==> src/rtl/tag_pkg.sv <==
// Shared constants and the keyed byte-fold function for the tag generator.
// Benches and other blocks use tag_fold as the canonical definition of a tag.
package tag_pkg;

  localparam int TAG_W  = 8;
  localparam int DATA_W = 32;
  localparam logic [TAG_W-1:0] TAG_KEY = 8'hD6;

  function automatic logic [TAG_W-1:0] tag_fold(input logic [DATA_W-1:0] data);
    logic [TAG_W-1:0] acc;
    acc = '0;
    for (int i = 0; i < DATA_W / TAG_W; i++) begin
      acc = acc ^ data[i*TAG_W +: TAG_W];
    end
    return acc ^ TAG_KEY;
  endfunction

endpackage

==> src/rtl/tag_gen.sv <==
// Per-word tag source: XOR-folds the bytes of each data word, applies a key,
// and registers the result so the tag trails its data by one clock.
module tag_gen #(
  parameter int                    DATA_W  = tag_pkg::DATA_W,
  parameter int                    TAG_W   = tag_pkg::TAG_W,
  parameter logic [TAG_W-1:0]      TAG_KEY = tag_pkg::TAG_KEY
) (
  input  logic              clk,
  input  logic              reset,
  input  logic [DATA_W-1:0] data,
  output logic [TAG_W-1:0]  tag
);

  logic [TAG_W-1:0] tag_d;
  logic [TAG_W-1:0] tag_q;

  // No carries between lanes, so X on any data bit propagates straight to the tag.
  always_comb begin
    tag_d = TAG_KEY;
    for (int i = 0; i < DATA_W / TAG_W; i++) begin
      tag_d = tag_d ^ data[i*TAG_W +: TAG_W];
    end
  end

  always_ff @(posedge clk or posedge reset) begin
    if (reset) begin
      tag_q <= '0;
    end else begin
      tag_q <= tag_d;
    end
  end

  assign tag = tag_q;

endmodule

==> config.mk <==
export PLATFORM = asap7
export DESIGN_NAME = tag_gen
export DESIGN_NICKNAME = d
export VERILOG_FILES = /design/src/rtl/tag_pkg.sv /design/src/rtl/tag_gen.sv
export SDC_FILE = /design/constraint.sdc
export NUM_CORES = 1
export LEC_CHECK = 0
export ABC_AREA = 1
export BUFFER_PORTS_ARGS = -buffer_cell BUFx2_ASAP7_75t_R
export CAP_MARGIN = 5
export CORE_MARGIN = 1.5
export CORE_UTILIZATION = 44
export CORNER = BC
export CTS_BUF_LIST = BUFx16f_ASAP7_75t_R
export DETAILED_ROUTE_END_ITERATION = 6
export GPL_ROUTABILITY_DRIVEN = 0
export PLACE_DENSITY = 0.83
export SKIP_CTS_REPAIR_TIMING = 1
export SLEW_MARGIN = 20
export SYNTH_ARGS = -nofsm -noshare
export SYNTH_HDL_FRONTEND = slang
export SYNTH_SLANG_ARGS = --single-unit
==> constraint.sdc <==
# times in ps, capacitances in fF
create_clock -name clk -period 140 [get_ports clk]
set_clock_uncertainty 15 [all_clocks]
set_input_delay 14 -clock clk [delete_from_list [all_inputs] [get_ports clk]]
set_output_delay 14 -clock clk [all_outputs]
set_load 2 [all_outputs]
==> results by group, run 1 <==
Yosys
  • Yosys top cell area share: slightly above 40%
  • Cell variety after synth: 6
  • Synth async-reset ratio: 100.0%
  • Synthesized cell area: between 7 and 8 sq um
  • Largest area contributor in the netlist: DFFASRHQNx1
  • Largest family of logic cells by synthesized area: XOR/XNOR gates
  • Avg Synthesized Cell Area: 0.1770 sq um
  • Seq/Total Area, Yosys: about two fifths
  • Syn Inst Count: 42
  • Synth cell count leaders: XOR2x2, INVx1, DFFASRHQNx1, XOR2x1, XNOR2x2
  • Xor and xnor fraction of the mapped netlist area: 53.33%
  • Post-synth top flop: DFFASRHQNx1
  • Top post-synthesis cells by area: DFFASRHQNx1, XOR2x2, XOR2x1
  • Compound-cell area share of the yosys netlist: 0%
  • Simple-Gate Fraction of Synth Area: 0%
  • Post-synthesis adder-cell area fraction: 0%
  • Register bit total from synthesis: 8
  • YS warnings: 1
  • Cell with the most instances after synthesis: XOR2x2

Floorplanning
  • Die area: 50.55 sq um
  • Initial core utilization: between 40% and 50%
  • Core area: 15.31 sq um
  • I/O pin count: 42
  • Width of the die: just over 7 um
  • Die span in y: 7.110 um
  • Row cnt: 14

Power and ir drop
  • Switching Share: 22.10%
  • Power Dens Cells: roughly 35000 nW/um^2
  • Sw power: ~0.11 mW
  • Peak supply drop: between 10 and 15 mV
  • Leakage: roughly 8.8 nW
  • Internal power: 0.3975 mW
  • Clk pwr share: approximately 47%
  • Flop pwr share: around a fifth
  • Combinational group share of total power: 31.7%

Worst setup path
  • Worst Path Arrival: 89 ps
  • CP startpoint kind: flip-flop
  • CP max stage delay: 38 ps
  • Top delay family on crit path: flip-flops
  • Critical Path, Cell by Cell: INVx1 > BUFx2
  • Critical Path Source: tag[0]
  • Slowest CP cell: DFFASRHQNx1
  • Worst path required time: roughly 110 ps
  • Critical path buffer and inverter count: 2
  • CP Capture Type: output pin
  • WS Path Type: reg2out
  • Worst-path maximum fanout: 1

Routing
  • M2 WL: about 56 um
  • Vias per cell: roughly 4.3
  • Final ANT Viol Nets: 0
  • DRC violations left: 0
  • WL M4: 22 um
  • DR WL M3: 109 um
  • Detailed Route WL: between 200 and 250 um
  • WL/cell: ~1.5 um
  • First-iteration detailed-routing DRC count: 1
  • Drt pass-1 iters: 2
  • Via Count: approximately 630

Layout
  • ANT cells: 0
  • Post-layout instance count excluding filler cells: about 150
  • Area Overhead vs Synth: 93.72%
  • Flip-flop count of the largest register after layout: 8
  • Final Core Density: a little over nine tenths
  • Final Net Count: 155
  • Share of cells above drive strength 1: roughly 72%

STA
  • Final worst path period share: between 80% and 90%
  • Setup-failing EPs final: 0
  • Max frequency: 8451 MHz
  • RSZ-0062 raised after global routing: no
  • Hold Vio Cnt, Final: 0
  • Least-Margin Pin Slew: 48.81 ps
  • Setup TNS Final: 0 ps
  • Slew headroom: between 80% and 90%
  • Final Critical Period: roughly 120 ps
  • Slew Limit Fails: 0

Clock tree
  • Worst-path clk slew: 6 ps
  • CTS tree: built
  • CTS H-Tree Depth: 1
  • Clk sink count: 8
  • TritonCTS Buffers: 3
  • Max Buffers Root-to-Sink: 2
  • Root buffer cell: BUFx16f

Placed design
  • Final HPWL DP: ~160 um
  • Port Buffers: 41
  • Dpl cells: approximately 120

Global route
  • Overflow after GRT: 0
  • Vias in the first global route: 630
  • Global-route wire length before repair: about 270 um
  • Gr usage total: around 4.5%
  • Largest net degree at the start of global routing: 9

Outcome
  • Status: completed

Job
  • # Max-Cap Violations: 0

Min path
  • Worst hold path class: in2async
[kinds of logic (layout without fill, tap and decap cells)]
| group | after synthesis | in the layout |
|---|---|---|
| buffers and inverters | 9 | 79 |
| XOR/XNOR | 24 | 24 |
| flip-flops | 8 | 8 |
| other | 1 | 8 |
[final timing paths]
check	to	slack (ps)	cells after the start
min	tag[4]	7	4
min in group clk	tag[4]	8	4
max in group asynchronous	tag[2]	92	4
max	tag[0]	22	2
[stage by stage]
stage | power (mW) | hold WS (ps) | instance area (sq um) | worst slack, ps
after floorplan | 0.1841 | -3.732 | 7.742 | 58.96
after detailed placement | 0.2323 | 8.579 | 11.55 | 42.93
final | 0.5103 | 7.016 | 14.41 | 21.67
after global routing | 0.5213 | 7.852 | 14.41 | 18.96
after CTS | 0.4743 | -18.12 | 12.51 | 21.24
after global placement | 0.2299 | 8.498 | 11.55 | 45.01
[cells in the final DEF, fill, tap and decap left out, drive strengths merged]
cell type	Yosys	routed
BUF	0	70
XOR2	19	19
INV	9	9
DFFASRHQN	8	8
TIEHI	1	8
XNOR2	5	5
[per-layer routing]
layer / vias to the layer above / track usage (%) / share of wire, %
M2: 304 / 5.718 / 25
M4: 27 / 1.832 / 9.9
M7: - / 0 / 0
M3: 52 / 8.824 / 49
M6: 0 / 0 / 0
M1: 249 / - / -
M5: 0 / 6.271 / 15
[power by group through the flow]
stage	clock (mW)	combinational, mW	sequential [mW]
2_1_floorplan	0	0.0776	0.107
4_1_cts	0.242	0.126	0.106
6_report	0.242	0.162	0.107
3_3_place_gp	0	0.123	0.107
3_5_place_dp	0	0.125	0.107
5_1_grt	0.246	0.168	0.108
[final cells by class]
class,count,area (sq um)
Tap cell,28,0.8165
Clock buffer,3,0.9623
Sequential cell,8,3.033
Fill cell,41,0.9040
Tie cell,8,0.3499
Timing Repair Buffer,67,4.884
Inverter,9,0.3937
Multi-Input combinational cell,24,3.966
Power figures use the tool's default switching activity.
==> run 2, diff against run 1 <==
--- a/config.mk
+++ b/config.mk
@@ -9,12 +9,12 @@
 export BUFFER_PORTS_ARGS = -buffer_cell BUFx2_ASAP7_75t_R
 export CAP_MARGIN = 5
 export CORE_MARGIN = 1.5
-export CORE_UTILIZATION = 44
+export CORE_UTILIZATION = 37
 export CORNER = BC
 export CTS_BUF_LIST = BUFx16f_ASAP7_75t_R
 export DETAILED_ROUTE_END_ITERATION = 6
 export GPL_ROUTABILITY_DRIVEN = 0
-export PLACE_DENSITY = 0.83
+export PLACE_DENSITY = 0.74
 export SKIP_CTS_REPAIR_TIMING = 1
 export SLEW_MARGIN = 20
 export SYNTH_ARGS = -nofsm -noshare
==> constraint.sdc (replaced) <==
# times in ps, capacitances in fF
create_clock -name clk -period 100 [get_ports clk]
set_clock_uncertainty 15 [all_clocks]
set_input_delay 10 -clock clk [delete_from_list [all_inputs] [get_ports clk]]
set_output_delay 10 -clock clk [all_outputs]
set_load 2 [all_outputs]
==> results by group, run 2 (same netlist as run 1, synthesis figures left out) <==
Floorplanning
  • Width of the die: 7.482 um (+5.2%)
  • Row cnt: 16 (+2)
  • Die area: 55.98 sq um (+11%)
  • Die span in y: 7.482 um (+5.2%)
  • I/O pin count: 42 (unchanged)
  • Core area: 19.13 sq um (+25%)
  • Initial core utilization: 38.87% (-9.7 points)

STA
  • Least-Margin Pin Slew: 48.82 ps (+0.008850 ps)
  • Max frequency: 9048 MHz
  • Final worst setup slack: -10.52 ps (-32.19 ps)
  • Hold Vio Cnt, Final: 0 (unchanged)
  • Setup TNS Final: -78.90 ps (-78.90 ps)
  • Slew Limit Fails: 0 (unchanged)
  • Final worst path period share: 110.5%
  • Final Critical Period: ~110 ps
  • RSZ-0062 raised after global routing: yes
  • Slew headroom: 84.74% (about the same)
  • Setup-failing EPs final: 8 (+8)

Routing
  • DR WL M3: 99 um (-9.2%)
  • Final ANT Viol Nets: 0 (unchanged)
  • First-iteration detailed-routing DRC count: 4 (+3)
  • Drt pass-1 iters: 2 (unchanged)
  • Detailed Route WL: 203 um (-8.6%)
  • WL M4: 18 um (-18%)
  • WL/cell: 1.285 um (-15%)
  • Via Count: 644 (+1.9%)
  • DRC violations left: 0 (unchanged)
  • M2 WL: 50 um (-11%)
  • Vias per cell: 4.076 (-5.2%)

Layout
  • Post-Layout Inst Area: 15.15 sq um (+5.2%)
  • Flip-flop count of the largest register after layout: 8 (unchanged)
  • ANT cells: 0 (unchanged)
  • Share of cells above drive strength 1: 73.81% (+1.5 points)
  • Filler Cells Inserted: 84 (+100%)
  • Commonest non-fill, non-tap cells in the layout: BUFx2, XOR2x2, INVx1
  • Area Overhead vs Synth: 103.7%
  • Final Core Density: 79.19% (-15 points)
  • Most common cell after layout, fill and taps aside: BUFx2
  • Final Net Count: 162 (+4.5%)

Global route
  • Gr usage total: 3.912% (-0.62 points)
  • Vias in the first global route: 642 (+1.9%)
  • Overflow after GRT: 0 (unchanged)
  • Global-route wire length before repair: 266 um (-0.37%)
  • Largest net degree at the start of global routing: 9 (unchanged)

Clock tree
  • Clk sink count: 8 (unchanged)
  • TritonCTS Buffers: 3 (unchanged)
  • CTS tree: built
  • Max Buffers Root-to-Sink: 2 (unchanged)
  • Worst-path clk slew: 6 ps (about the same)
  • Root buffer cell: BUFx16f
  • CTS H-Tree Depth: 1 (unchanged)

Outcome
  • Status: finished, violations left
  • Violated checks: setup timing

Worst setup path
  • WS Path Type: reg2out
  • Worst Path Arrival: 86 ps (-4 ps)
  • Worst-path maximum fanout: 1 (unchanged)
  • CP Capture Type: output pin
  • Worst path required time: 75 ps (-36 ps)
  • CP startpoint kind: flip-flop

Power and ir drop
  • Leakage: 9.240 nW (+5.5%)
  • Power Dens Cells: 47060 nW/um^2 (+33%)
  • Total power: 0.7129 mW (+40%)
  • Peak supply drop: 20.24 mV (+50%)

Placed design
  • DP Worst Slack: 8.198 ps (-34.73 ps)
  • DP Area: 11.66 sq um (+1.0%)
  • Final HPWL DP: 149.4 um (-6.4%)
  • Port Buffers: 41 (unchanged)

Min path
  • Worst hold path class: in2async

Job
  • # Max-Cap Violations: 0 (unchanged)
==> run 2: through the flow <==
stage               hold slack, ps  instances
floorplan                   -7.732         49
global placement             4.701        122
detailed placement           4.465        122
CTS                         -22.35        125
global route                 2.818        158
finish                       1.729        158
==> run 2: where the power goes <==
group          leakage [nW]  switching (mW)  total, mW  internal [mW]
Clock                 0.978          0.0636      0.336          0.272
Sequential            0.953         0.00706      0.148          0.141
Combinational          7.31          0.0803      0.228          0.148
==> run 2: worst paths after layout <==
kind                          start     end  slack [ps]
max in group asynchronous     reset  tag[3]          57
setup / recovery             tag[0]  tag[0]         -11
min in group clk           data[25]  tag[1]           4
hold / removal                reset  tag[6]           2
==> run 2: per-layer routing <==
layer | GRT usage, % | share of wire [%] | vias to the layer above
M7 | 0 | 0 | -
M6 | 0 | 0 | 0
M5 | 5.081 | 17 | 0
M4 | 2.534 | 8.9 | 25
M3 | 7.119 | 49 | 49
M2 | 4.994 | 25 | 309
M1 | - | - | 261
==> run 2: final cells by class <==
type | instances | area (sq um) | share of cell area, %
well taps | 32 | 0.9331 | 6.160
repair buffers | 74 | 5.511 | 36.38
clock buffers | 3 | 0.9623 | 6.352
flip-flops and latches | 8 | 3.033 | 20.02
tie cells | 8 | 0.3499 | 2.310
inverters | 9 | 0.3937 | 2.599
multi-input cells | 24 | 3.966 | 26.18
==> run 2: worst max-delay path, cell delays in order (launching register included) <==
cell and delay (ps):
DFFASRHQNx1 37, INVx1 8, BUFx3 14
